===== config.mk =====
export PLATFORM = ihp-sg13g2
export DESIGN_NAME = multdiv_ctrl
export DESIGN_NICKNAME = d
export VERILOG_FILES = /design/src/rtl/proc_pkg.sv /design/src/rtl/cycle_watchdog.sv /design/src/rtl/multdiv_ctrl.sv
export SDC_FILE = /design/constraint.sdc
export NUM_CORES = 1
export LEC_CHECK = 0
export BUFFER_PORTS_ARGS = -buffer_cell sg13g2_buf_4
export CAP_MARGIN = 20
export CORE_MARGIN = 20
export CORE_UTILIZATION = 40
export DETAILED_ROUTE_END_ITERATION = 7
export PLACE_DENSITY = 0.77
export SYNTH_ARGS = -nofsm -noshare
export SYNTH_HDL_FRONTEND = slang
export SYNTH_HIERARCHICAL = 1
export SYNTH_SLANG_ARGS = --single-unit
export TNS_END_PERCENT = 50

===== constraint.sdc =====
create_clock -name clock -period 1.2 [get_ports clock]
set_input_delay 0.24 -clock clock [delete_from_list [all_inputs] [get_ports clock]]
set_output_delay 0.24 -clock clock [all_outputs]
set_load 0.05 [all_outputs]

===== src/rtl/proc_pkg.sv =====
// Shared processor constants and the multdiv controller state encoding.
package proc_pkg;

   localparam logic [4:0] OP_ALU      = 5'b00000;
   localparam logic [4:0] ALU_MUL     = 5'b00110;
   localparam logic [4:0] ALU_DIV     = 5'b00111;
   localparam logic [4:0] RSTATUS_REG = 5'd30;

   // rstatus codes; add/addi/sub are raised by the ALU path, not here
   localparam logic [31:0] RS_ADD  = 32'd1;
   localparam logic [31:0] RS_ADDI = 32'd2;
   localparam logic [31:0] RS_SUB  = 32'd3;
   localparam logic [31:0] RS_MUL  = 32'd4;
   localparam logic [31:0] RS_DIV  = 32'd5;

   typedef enum logic [1:0] {
      MDC_IDLE,
      MDC_START,
      MDC_WAIT,
      MDC_WB
   } mdc_state_t;

endpackage


===== src/rtl/cycle_watchdog.sv =====
// Saturating cycle counter; terminal flags the last allowed wait cycle.
module cycle_watchdog #(
   parameter int unsigned TIMEOUT_CYCLES = 40
) (
   input  logic clock,
   input  logic reset,
   input  logic clear,
   input  logic enable,
   output logic terminal
);

   localparam int unsigned CW = $clog2(TIMEOUT_CYCLES);
   localparam logic [CW-1:0] LAST = CW'(TIMEOUT_CYCLES - 1);

   logic [CW-1:0] count;

   always_ff @(posedge clock or negedge reset) begin
      if (!reset)
         count <= '0;
      else if (clear)
         count <= '0;
      else if (enable && !terminal)
         count <= count + CW'(1);
   end

   assign terminal = (count == LAST);

endmodule


===== src/rtl/multdiv_ctrl.sv =====
// Execute-stage sequencer for the shared multiplier/divider: start pulse,
// pipeline stall until ready or watchdog expiry, then one write-back cycle.
module multdiv_ctrl
   import proc_pkg::*;
#(
   parameter int unsigned TIMEOUT_CYCLES = 40
) (
   input  logic        clock,
   input  logic        reset,
   input  logic        issue_valid,
   input  logic [4:0]  opcode,
   input  logic [4:0]  alu_op,
   input  logic [4:0]  rd,
   input  logic [31:0] operand_a,
   input  logic [31:0] operand_b,
   output logic        md_ctrl_mult,
   output logic        md_ctrl_div,
   output logic [31:0] md_operand_a,
   output logic [31:0] md_operand_b,
   input  logic [31:0] md_result,
   input  logic        md_exception,
   input  logic        md_result_rdy,
   output logic        stall,
   output logic        wb_en,
   output logic [4:0]  wb_rd,
   output logic [31:0] wb_data,
   output logic        timeout_err
);

   mdc_state_t  state, state_nxt;
   logic        detect;
   logic        wd_terminal;
   logic        op_div;
   logic [4:0]  rd_q;
   logic [31:0] result_q;
   logic        exc_q;

   assign detect = issue_valid && (opcode == OP_ALU) &&
                   ((alu_op == ALU_MUL) || (alu_op == ALU_DIV));

   cycle_watchdog #(
      .TIMEOUT_CYCLES(TIMEOUT_CYCLES)
   ) u_watchdog (
      .clock    (clock),
      .reset    (reset),
      .clear    (state == MDC_START),
      .enable   (state == MDC_WAIT),
      .terminal (wd_terminal)
   );

   always_ff @(posedge clock or negedge reset) begin
      if (!reset)
         state <= MDC_IDLE;
      else
         state <= state_nxt;
   end

   always_ff @(posedge clock or negedge reset) begin
      if (!reset) begin
         md_operand_a <= '0;
         md_operand_b <= '0;
         rd_q         <= '0;
         op_div       <= 1'b0;
         result_q     <= '0;
         exc_q        <= 1'b0;
         timeout_err  <= 1'b0;
      end else begin
         case (state)
            MDC_IDLE: begin
               if (detect) begin
                  md_operand_a <= operand_a;
                  md_operand_b <= operand_b;
                  rd_q         <= rd;
                  op_div       <= (alu_op == ALU_DIV);
               end
            end
            MDC_WAIT: begin
               // ready takes priority over a watchdog expiring in the same cycle
               if (md_result_rdy) begin
                  result_q <= md_result;
                  exc_q    <= md_exception;
               end else if (wd_terminal) begin
                  exc_q       <= 1'b1;
                  timeout_err <= 1'b1;
               end
            end
            default: ;
         endcase
      end
   end

   always_comb begin
      state_nxt    = state;
      stall        = 1'b0;
      md_ctrl_mult = 1'b0;
      md_ctrl_div  = 1'b0;
      wb_en        = 1'b0;
      wb_rd        = '0;
      wb_data      = '0;
      case (state)
         MDC_IDLE: begin
            stall = detect;
            if (detect)
               state_nxt = MDC_START;
         end
         MDC_START: begin
            stall        = 1'b1;
            md_ctrl_mult = !op_div;
            md_ctrl_div  = op_div;
            state_nxt    = MDC_WAIT;
         end
         MDC_WAIT: begin
            stall = 1'b1;
            if (md_result_rdy || wd_terminal)
               state_nxt = MDC_WB;
         end
         MDC_WB: begin
            state_nxt = MDC_IDLE;
            if (exc_q) begin
               wb_en   = 1'b1;
               wb_rd   = RSTATUS_REG;
               wb_data = op_div ? RS_DIV : RS_MUL;
            end else if (rd_q != 5'd0) begin
               wb_en   = 1'b1;
               wb_rd   = rd_q;
               wb_data = result_q;
            end
         end
         default: state_nxt = MDC_IDLE;
      endcase
   end

endmodule

Yosys cells after proc, flatten, opt, wreduce, memory -nomap -nowiden. Index checks and enable logic that the tools add are counted.

Bits in registers: 112. Output and inout port bits: 106.

Add/subtract/negate cells: 1. Eq/ne operators: 8. Mux-type cells: 20. Bitwise logic cells: 1. Reductions and logical operators: 18.

Operator list (count): 32-bit 2-to-1 mux (3); 5-bit 2-to-1 mux (3); 6-bit 2-to-1 mux (2); 5-bit by 3-bit == test with 1-bit output (second input constant) (2); 1-bit 2-to-1 mux (8); 2-bit one-hot mux with 4 select lines (1); 2-bit AND reduction (4); 6-bit by 1-bit adder with 6-bit output (second input constant) (1); 6-bit == test (second input constant) (1); 5-bit logical NOT (1); 5-bit nonzero test (1); 2-bit == test (second input constant) (2); 2-bit 2-to-1 mux (2); 2-bit != test (second input constant) (2); 2-bit nonzero test (2); 1-bit logical AND (3); 3-bit AND reduction (1); 2-bit by 1-bit == test with 1-bit output (second input constant) (1); 1-bit logical NOT (2); 2-bit logical NOT (1); 1-bit logical OR (2); 1-bit one-hot mux with 2 select lines (1); 2-bit OR reduction (1); 1-bit NOT (1).

Logic depth before layout (Yosys ltp). Gate-level depths: netlist of the first run.

Depth in word-level cells: 5. Depth in mapped cells: 6. Mapped depth without buffers: 5.

Hierarchy. Netlist of the first run, hierarchy kept.

Modules (own cells, without submodules): multdiv_ctrl (times used 1, cells an instance 299, area each 8177.5 um^2); cycle_watchdog (times used 1, cells an instance 32, area each 531.6 um^2).

Least setup slack after synthesis of the first run. No wires, ideal clock.

Path type: register to output. Start point: reg state[1]. End point: out wb_data[10]. Arrival time: 0.931 ns. Data required time: 0.960 ns. Setup slack: 0.029 ns. Cell stages (with the launch flop): 5. Buffers on the path: 1. Cell sequence: dfrbpq_1 > nand2_1 > nor3_1 > buf_1 > and2_1.

Word-level cells in the longest chain between the ends: 2.

RTL lines: start: declaration (RTL line multdiv_ctrl.sv:30) `mdc_state_t state, state_nxt;`; start signal: assignment (RTL line multdiv_ctrl.sv:55) `state <= state_nxt;`; 2-bit == test (RTL line multdiv_ctrl.sv:100) `case (state)`; 32-bit 2-to-1 mux (RTL line multdiv_ctrl.sv:100); end: declaration (RTL line multdiv_ctrl.sv:26) `output logic [31:0] wb_data,`.

Every way passes these cells.

Worst setup path in the final report of the first run.
Start point: reg rd_q[0]. End point: out wb_data[5].

Word-level cells in the longest chain between the ends: 4.

RTL lines: start: declaration (RTL line multdiv_ctrl.sv:34) `logic [4:0] rd_q;`; start signal: assignment (RTL line multdiv_ctrl.sv:73) `rd_q <= rd;`; 5-bit nonzero test (RTL line multdiv_ctrl.sv:123) `end else if (rd_q != 5'd0) begin`; 32-bit 2-to-1 mux (RTL line multdiv_ctrl.sv:123); 32-bit 2-to-1 mux (RTL line multdiv_ctrl.sv:119) `if (exc_q) begin`; 32-bit 2-to-1 mux (RTL line multdiv_ctrl.sv:100).

Every way passes these cells.

==> results.py, run 1 <==
metrics = {
    "timing": {
        "worst_pin_slew_ns": 0.231,
        "drv_fanout": 1,
        "max_freq_mhz": 698,
        "drv_slew": 0,
        "setup_viol": 34,
        "setup_ws_ns": -0.232,
        "finClkSkew_ns": 0.00177,
        "rsz0062_at_grt": "yes",
        "tns_ns": -7.03,
        "finalHoldViolations": 0,
        "final.min_clock_period_ns": 1.43,
        "relSlewSlack_pct": 90.8,
        "fin_crit_sh_pct": 119,
    },
    "setup_path": {
        "critPathBufInv": 3,
        "required_ns": 0.96,
        "critPathKind": "flip-flop to output pin",
        "crit_top_cell": "buf_8",
        "crit_path_start_kind": "flip-flop",
        "cp.arrival_ns": 1.19,
        "max_stage_delay_ns": 0.17,
        "cp_slowest_cell": "dfrbpq_1",
        "endpoint_kind": "output pin",
        "crit_chain": "or2_1, nor4_2, nor3_2, buf_8, buf_2, and2_1, buf_8",
        "path_max_fanout": 8,
        "path_delay_family": "simple AND/OR/NAND/NOR gates",
    },
    "synthesis": {
        "yosysWarnings": 4,
        "synthesis.area_sq_um": 8710,
        "synth-seq-cells": 112,
        "synth_top_cells_by_area": "dfrbpq_1, mux2_1, buf_16",
        "ys_seq_area_share_pct": 63.0,
        "synth_top_area_cell": "dfrbpq_1",
        "synth_cell_types": 26,
        "synth.top_cell.area_share_pct": 63.0,
        "synth_nets": 447,
        "avgSynthCellArea_sq_um": 26.3,
        "synth_cells": 331,
    },
    "cells_and_area": {
        "area_delta_synth_final_pct": 52.6,
        "drive_above_1_share_pct": 45.3,
        "nNetsFinal": 745,
        "postLayoutCoreUtil_pct": 62.8,
        "antennaDiodeCount": 0,
        "design_area_sq_um": 13300,
        "nFillCells": 967,
    },
    "place": {
        "hpwlAfterDp_um": 17000,
        "gp_congestion": 0.612,
        "post_dp_cell_area_sq_um": 12200,
        "io_buffer_count": 221,
        "dp_slack_ns": -0.201,
    },
    "clock_network": {
        "holdBufCountCts": 0,
        "htree_levels": 4,
        "cts_max_path_buffers": 2,
        "numClockSinks": 112,
        "cts-root-buf": "buf_8",
        "numCtsBuffers": 17,
        "clkTransAtPathRegs_ns": 0.03,
        "cts_tree": "built",
        "clock_latency_ns": 0.29,
    },
    "floorplanning": {
        "io_pins": 222,
        "dieArea_sq_um": 35200,
        "start_util_pct": 41.1,
        "die_y_um": 188,
        "num_tap_cells": 0,
        "fp.dieW_um": 188,
        "rows": 38,
        "core_area_sq_um": 21200,
    },
    "route": {
        "metal3_length_um": 8500,
        "drc": 0,
        "wl_per_cell_um": 31.7,
        "wirelength_um": 19900,
        "avgViaCountPerCell": 5.43,
        "ant_nets": 0,
        "drt_first_pass_iters": 4,
        "drtIter0Drc": 154,
        "dr_wl_metal4_um": 105,
        "num_vias": 3403,
        "metal2Wirelength_um": 11300,
    },
    "outcome": {
        "outcome": "complete, but fails checks",
        "violations": "max-fanout violations, negative setup slack",
    },
    "global_routing": {
        "grt_pass1_vias": 3943,
        "overflow": 0,
        "antenna_found_initial": 0,
        "grt_pass1_wl_um": 29900,
        "grt_max_degree": 17,
        "track_usage_pct": 7.61,
    },
    "pwr": {
        "ir_worst_vdd_v": 0.0197,
        "leakagePower_nw": 643,
        "p_total_w": 0.0110,
        "power_density_nw_per_um2": 826,
    },
    "hold_path": {
        "hp-class": "input pin to flip-flop",
    },
    "job": {
        "max_cap_viol_count": 0,
    },
}
-- cells in the final DEF, fill, tap and decap left out --
cell type  count
buf_4        204
dfrbpq_1     111
mux2_1       102
buf_1         43
and2_1        32
buf_8         31
buf_16        18
buf_2         15
a21oi_1       12
inv_1         11
nor2_1         5
a21oi_2        4
o21ai_1        4
or2_1          3
nor4_2         3
nor2b_1        3
nor3_1         3
nand2_1        3
or3_1          3
nor3_2         2
inv_2          2
and3_1         2
nand4_1        2
nand2_2        1
and2_2         1
or4_1          1
a22oi_1        1
nand2b_2       1
and4_2         1
nand3b_1       1
nand2b_1       1
dfrbpq_2       1
-- worst paths after layout --
check,startpoint,end,slack [ns],cells past startpoint
worst max register to register,state[1],u_watchdog/count[4],0.12,5
worst min register to register,state[0],state[0],0.29,1
min in group asynchronous,reset,md_operand_b[15],0.16,1
max in group asynchronous,reset,md_operand_a[27],0.51,4
worst min-delay path,md_exception,exc_q,0.14,3
worst max-delay path,rd_q[0],wb_data[5],-0.23,7
-- cells in the mapped netlist, drive strengths merged --
cell type / count
a22oi: 1
dfrbpq: 112
o21ai: 4
nor3: 5
or2: 3
and4: 1
and3: 2
nand3b: 1
or4: 1
nor2b: 3
or3: 3
nand2b: 2
a21oi: 16
nand2: 4
mux2: 102
nand4: 2
inv: 13
and2: 33
nor4: 3
buf: 15
nor2: 5
-- stage by stage --
step | cells | hold WS [ns]
final | 627 | 0.138
after global routing | 627 | 0.114
after CTS | 626 | 0.119
after detailed placement | 607 | 0.288
after global placement | 605 | 0.281
after floorplan | 331 | 0.264
-- worst register-to-register path: stages, from the launching register on --
cell	delay (ns)
dfrbpq_1	0.23
nor2b_1	0.20
nand4_1	0.14
buf_1	0.14
or3_1	0.16
a21oi_1	0.08
-- flip-flops by register name, indices dropped and copies added (netlist names) --
signal and cells:
u_watchdog/count 6, rd_q 5, state 2, exc_q 1, timeout_err 1, op_div 1
md_operand_b 32, md_operand_a 32, result_q 32
-- layout make-up --
class	count	area, sq um	share of cell area [%]
Clock buffer	17	749	5.64
Inverter	13	74.4	0.560
Multi-Input combinational cell	191	2770	20.8
Sequential cell	112	5490	41.3
Timing Repair Buffer	294	4210	31.7
-- layer usage --
layer	share of wire [%]	track usage [%]
Metal5	0	0
Metal2	57	19.3
Metal3	43	11.9
Metal4	0.53	0
-- power breakdown --
part / switching (W) / internal [W]
Combinational: 0.000765 / 0.000934
Sequential: 0.000259 / 0.00603
Clock: 0.000987 / 0.00199
-- repair_timing --
| action | CTS | global route |
|---|---|---|
| pin swaps | 10 | 8 |
| resized for setup | 27 | 15 |
| setup buffers | 2 | 1 |
| endpoints found under the hold margin | 0 | 0 |
| setup endpoints to repair | 39 | 41 |
-- kinds of logic after synthesis --
group                  count (synthesis)  share of synthesized area [%]
multiplexers                         102                           21.3
flip-flops                           112                           63.0
buffers and inverters                 28                           5.83
AND/OR/NAND/NOR                       68                           7.71
AO/OA/AOI/OAI                         21                           2.21
Power figures use the tool's default switching activity.
==> inputs of run 2 (changes only) <==
SYNTH_HIERARCHICAL = default   (was 1)
==> results.py, run 2 <==
metrics = {
    "setup_path": {
        "path_max_fanout": 2,
        "crit_path_start": "rd_q[1]",
        "critPathBufInv": 4,
        "cp.arrival_ns": 1.21,
        "crit_path_start_kind": "flip-flop",
        "crit_chain": "or2_1, nor4_2, buf_1, buf_1, buf_1, a21oi_1, buf_4",
        "cp_num_cells": 7,
        "cp_slowest_cell": "dfrbpq_1",
        "max_stage_delay_ns": 0.17,
        "required_ns": 0.96,
        "endpoint_kind": "output pin",
        "path_delay_family": "buffers and inverters",
        "critPathKind": "flip-flop to output pin",
        "crit_top_cell": "buf_1",
        "r2r_start": "state[1]",
        "reg2regPathDepth": 7,
    },
    "clock_network": {
        "clkTransAtPathRegs_ns": 0.03,
        "holdBufCountCts": 0,
        "htree_levels": 4,
        "numCtsBuffers": 17,
        "clock_latency_ns": 0.29,
        "numClockSinks": 112,
        "cts_max_path_buffers": 2,
        "cts_tree": "built",
        "cts-root-buf": "buf_8",
    },
    "cells_and_area": {
        "design_area_sq_um": 13500,
        "area_delta_synth_final_pct": 52.8,
        "antennaDiodeCount": 0,
        "drive_above_1_share_pct": 47.1,
        "postLayoutCoreUtil_pct": 63.4,
        "most-common-layout-cells": "buf_4, dfrbpq_1, mux2_1",
        "nNetsFinal": 748,
        "top_regs": "md_operand_a (32), md_operand_b (32), result_q (32)",
        "final_common_cell": "buf_4",
    },
    "route": {
        "num_vias": 3535,
        "highest_layer": "Metal4",
        "drtIter0Drc": 162,
        "dr_wl_metal4_um": 188,
        "ant_nets": 0,
        "metal3_length_um": 8810,
        "drt_first_pass_iters": 4,
        "wirelength_um": 20900,
        "avgViaCountPerCell": 5.61,
        "drc": 0,
        "metal2Wirelength_um": 11900,
        "wl_per_cell_um": 33.2,
    },
    "timing": {
        "rsz0062_at_grt": "yes",
        "relSlewSlack_pct": 90.3,
        "drv_fanout": 1,
        "worst_pin_slew_ns": 0.243,
        "max_freq_mhz": 688,
        "finClkSkew_ns": 0.00210,
        "setup_viol": 33,
        "holdWs_ns": 0.127,
        "setup_ws_ns": -0.253,
        "fin_crit_sh_pct": 121,
        "final.min_clock_period_ns": 1.45,
        "finalHoldViolations": 0,
        "drv_slew": 0,
    },
    "outcome": {
        "violations": "max-fanout violations, negative setup slack",
        "outcome": "complete, but fails checks",
    },
    "global_routing": {
        "grt_max_degree": 17,
        "overflow": 0,
        "track_usage_pct": 7.91,
        "antenna_found_initial": 0,
        "grt_pass1_wl_um": 31100,
        "grt_pass1_vias": 4045,
    },
    "synthesis": {
        "synth_top_area_cell": "dfrbpq_1",
        "ys_seq_area_share_pct": 62.1,
        "synth_nets": 458,
        "synth_cells": 342,
        "yosys-top-cells-count": "dfrbpq_1, mux2_1, and2_1",
        "synth_top_cells_by_area": "dfrbpq_1, mux2_1, buf_16",
        "synth.top_cell.area_share_pct": 62.1,
        "avgSynthCellArea_sq_um": 25.9,
        "synthFlopType": "dfrbpq_1",
        "synth_most_common_cell": "dfrbpq_1",
        "synth_cell_types": 31,
        "synth-seq-cells": 112,
        "synthesis.area_sq_um": 8840,
        "yosysWarnings": 1,
    },
    "floorplanning": {
        "io_pins": 222,
        "die_y_um": 189,
        "dieArea_sq_um": 35600,
        "start_util_pct": 41.5,
        "num_tap_cells": 0,
        "rows": 38,
        "fp.dieW_um": 189,
        "core_area_sq_um": 21300,
    },
    "pwr": {
        "swShare_pct": 18.6,
        "ir_worst_vdd_v": 0.0223,
        "power_frac_comb_pct": 16.2,
        "p_switching_w": 0.00206,
        "clkPwrFrac_pct": 27.1,
        "intPower_w": 0.00901,
        "power_density_nw_per_um2": 819,
        "leakagePower_nw": 642,
        "seqPwrFrac_pct": 56.8,
    },
    "place": {
        "gp_congestion": 0.605,
        "post_dp_cell_area_sq_um": 12300,
        "hpwlAfterDp_um": 17500,
        "dp_slack_ns": -0.290,
        "io_buffer_count": 221,
    },
    "hold_path": {
        "hp-class": "input pin to flip-flop",
        "hold_start": "md_exception",
        "hold_depth": 3,
    },
    "job": {
        "max_cap_viol_count": 0,
    },
}
-- run 2: cell type report --
type                            instances  area (sq um)
Sequential cell                       112          5490
Multi-Input combinational cell        200          2870
Timing Repair Buffer                  289          4320
Fill cell                             956          7800
Clock buffer                           17           749
Inverter                               12          70.8
-- run 2: worst paths after layout --
path                              endpoint  slack, ns
max                                  wb_en      -0.25
min                                  exc_q       0.13
max reg2reg                md_operand_b[1]       0.06
min reg2reg                    timeout_err       0.28
max in group asynchronous  md_operand_a[3]       0.63
min in group asynchronous  md_operand_b[3]       0.23
-- run 2: tightest hold or removal path: cells and delay by family --
| family | cells | cell delay (ns) |
|---|---|---|
| compound gates | 1 | 0.03 |
| buf+inv | 1 | 0.06 |
| simple gates | 1 | 0.06 |
-- run 2: stage by stage --
step	TNS, ns	instances	power (W)
finish	-7.40	630	0.0111
global route	-10.26	630	0.0114
CTS	-7.27	629	0.0110
detailed placement	-4.41	609	0.00797
global placement	-1.51	608	0.00792
floorplan	0	342	0.00728
-- run 2: timing repair --
item                                    in CTS  in global routing
setup buffers                                3                  1
endpoints found under the setup margin      49                 41
gates resized for setup                     34                 27
pin swaps                                   16                  4
-- run 2: cell families after synthesis --
group / count (synthesis) / share of synthesized area [%]
and+or+nand+nor: 78 / 8.64
muxes: 102 / 20.9
DFF: 112 / 62.1
buffers and inverters: 30 / 5.97
AOI/OAI and AO/OA: 20 / 2.40
-- run 2: metal layers --
| layer | GRT usage (%) | vias up |
|---|---|---|
| Metal1 | - | 1856 |
| Metal2 | 21.0 | 1646 |
| Metal3 | 11.7 | 33 |
| Metal4 | 0 | 0 |
| Metal5 | 0 | - |
-- run 2: power groups by stage --
stage	Clock [W]	Sequential, W	Combinational (W)
2_1_floorplan	0	0.00632	0.000960
3_3_place_gp	0	0.00631	0.00161
3_5_place_dp	0	0.00632	0.00165
4_1_cts	0.00305	0.00628	0.00169
5_1_grt	0.00318	0.00635	0.00192
6_report	0.00299	0.00628	0.00179
==> inputs of run 3 (changes only) <==
clock period = 1.5 ns   (was 1.2 ns; I/O delays follow)
==> results.py, run 3 (synthesized netlist as in run 2, its figures left out) <==
metrics = {
    "outcome": {
        "outcome": "complete, but fails checks",
        "violations": "max-fanout violations, negative setup slack",
    },
    "route": {
        "num_vias": 3587,
        "drc": 0,
        "wl_per_cell_um": 33.7,
        "drt_first_pass_iters": 4,
        "ant_nets": 0,
        "drtIter0Drc": 171,
        "wirelength_um": 21400,
        "avgViaCountPerCell": 5.64,
    },
    "setup_path": {
        "cp.arrival_ns": 1.83,
        "crit_path_start_kind": "flip-flop",
        "path_delay_family": "buffers and inverters",
        "cp_slowest_cell": "dfrbpq_2",
        "endpoint_kind": "flip-flop",
        "critPathBufInv": 17,
        "path_max_fanout": 3,
        "crit_chain": "buf_1, buf_1, buf_1, buf_1, buf_1, buf_1, buf_1, buf_1, buf_1, buf_1, buf_1, buf_1, buf_1, buf_1, buf_1, buf_1, buf_1, mux2_1",
        "crit_top_cell": "buf_1",
        "max_stage_delay_ns": 0.19,
        "required_ns": 1.68,
        "critPathKind": "flip-flop to flip-flop",
    },
    "timing": {
        "setup_viol": 32,
        "finClkSkew_ns": 0.00152,
        "final.min_clock_period_ns": 1.65,
        "relSlewSlack_pct": 90.8,
        "drv_slew": 0,
        "setup_ws_ns": -0.149,
        "rsz0062_at_grt": "yes",
        "finalHoldViolations": 0,
        "max_freq_mhz": 606,
        "drv_fanout": 1,
        "worst_pin_slew_ns": 0.230,
        "fin_crit_sh_pct": 110,
    },
    "cells_and_area": {
        "multi_input_area_sq_um": 2860,
        "area_delta_synth_final_pct": 52.1,
        "antennaDiodeCount": 0,
        "design_area_sq_um": 13400,
        "final_common_cell": "buf_4",
        "nFillCells": 949,
        "seqCellArea_sq_um": 5490,
        "most-common-layout-cells": "buf_4, dfrbpq_1, mux2_1",
        "drive_above_1_share_pct": 44.0,
        "top_regs": "md_operand_a (32), md_operand_b (32), result_q (32)",
        "nNetsFinal": 754,
    },
    "clock_network": {
        "htree_levels": 4,
        "numClockSinks": 112,
        "clock_latency_ns": 0.29,
        "clkTransAtPathRegs_ns": 0.03,
        "numCtsBuffers": 17,
        "holdBufCountCts": 0,
        "cts-root-buf": "buf_8",
        "cts_tree": "built",
        "cts_max_path_buffers": 2,
    },
    "pwr": {
        "ir_worst_vdd_v": 0.0136,
        "power_density_nw_per_um2": 651,
        "leakagePower_nw": 648,
    },
    "job": {
        "max_cap_viol_count": 0,
    },
    "floorplanning": {
        "io_pins": 222,
        "num_tap_cells": 0,
        "core_area_sq_um": 21300,
        "dieArea_sq_um": 35600,
        "start_util_pct": 41.5,
        "fp.dieW_um": 189,
        "die_y_um": 189,
        "rows": 38,
    },
    "place": {
        "post_dp_cell_area_sq_um": 12100,
        "gp_congestion": 0.601,
        "hpwlAfterDp_um": 17100,
        "dp_slack_ns": 0.111,
        "io_buffer_count": 221,
    },
    "global_routing": {
        "grt_pass1_wl_um": 30800,
        "antenna_found_initial": 0,
        "grt_max_degree": 17,
        "track_usage_pct": 7.88,
        "grt_pass1_vias": 3944,
        "overflow": 0,
    },
    "hold_path": {
        "hp-class": "input pin to flip-flop",
    },
}
-- run 3: cell types whose count changed in the layout (fill, tap and decap cells not counted), sizes merged --
cell	previous run	this run
buf	306	312
-- run 3: report_power, final --
| part | internal [W] | switching, W |
|---|---|---|
| clock | 0.00160 | 0.000801 |
| combinational | 0.000698 | 0.000602 |
| sequential | 0.00481 | 0.000241 |
-- run 3: worst paths after layout --
kind | depth (start not counted) | start | slack, ns | to
max | 18 | rd_q[2] | -0.15 | rd_q[2]
min | 3 | md_exception | 0.19 | exc_q
max reg2reg | 18 | rd_q[2] | -0.15 | rd_q[2]
min reg2reg | 1 | timeout_err | 0.29 | timeout_err
max in group asynchronous | 3 | reset | 0.76 | result_q[23]
min in group asynchronous | 1 | reset | 0.22 | md_operand_a[23]
-- run 3: area by class of cell --
class	instances	share of cell area [%]
clock buffers	17	5.57
inverters	12	0.513
multi-input cells	200	21.3
flip-flops and latches	112	40.8
repair buffers	295	31.8
-- run 3: timing repair --
item	CTS	global route
setup buffers	5	19
gates resized for setup	42	12
pin swaps	1	0
endpoints found under the setup margin	30	32
cloned	0	0
-- run 3: per-layer routing --
metal	wire length (um)	share of wire, %	GRT usage, %
Metal4	423	2.0	0
Metal2	12200	57	20.8
Metal5	0	0	0
Metal3	8860	41	11.8
-- run 3: metrics by stage --
stage	std cells	total power [W]	util (%)	hold slack, ns	setup TNS (ns)
4_1_cts	617	0.00878	62.0	0.177	-0.00130
2_1_floorplan	342	0.00582	-	0.293	0
5_1_grt	636	0.00905	63.1	0.168	-3.09
3_5_place_dp	595	0.00635	56.8	0.280	0
3_3_place_gp	595	0.00630	56.8	0.278	0
6_report	636	0.00875	63.1	0.190	-0.890
-- run 3: worst register-to-register path: stages, from the launching register on --
cell	delay (ns)
dfrbpq_2	0.19
buf_1	0.07
buf_1	0.06
buf_1	0.06
buf_1	0.06
buf_1	0.07
buf_1	0.07
buf_1	0.08
buf_1	0.08
buf_1	0.07
buf_1	0.07
buf_1	0.08
buf_1	0.09
buf_1	0.09
buf_1	0.08
buf_1	0.07
buf_1	0.08
buf_1	0.08
mux2_1	0.09
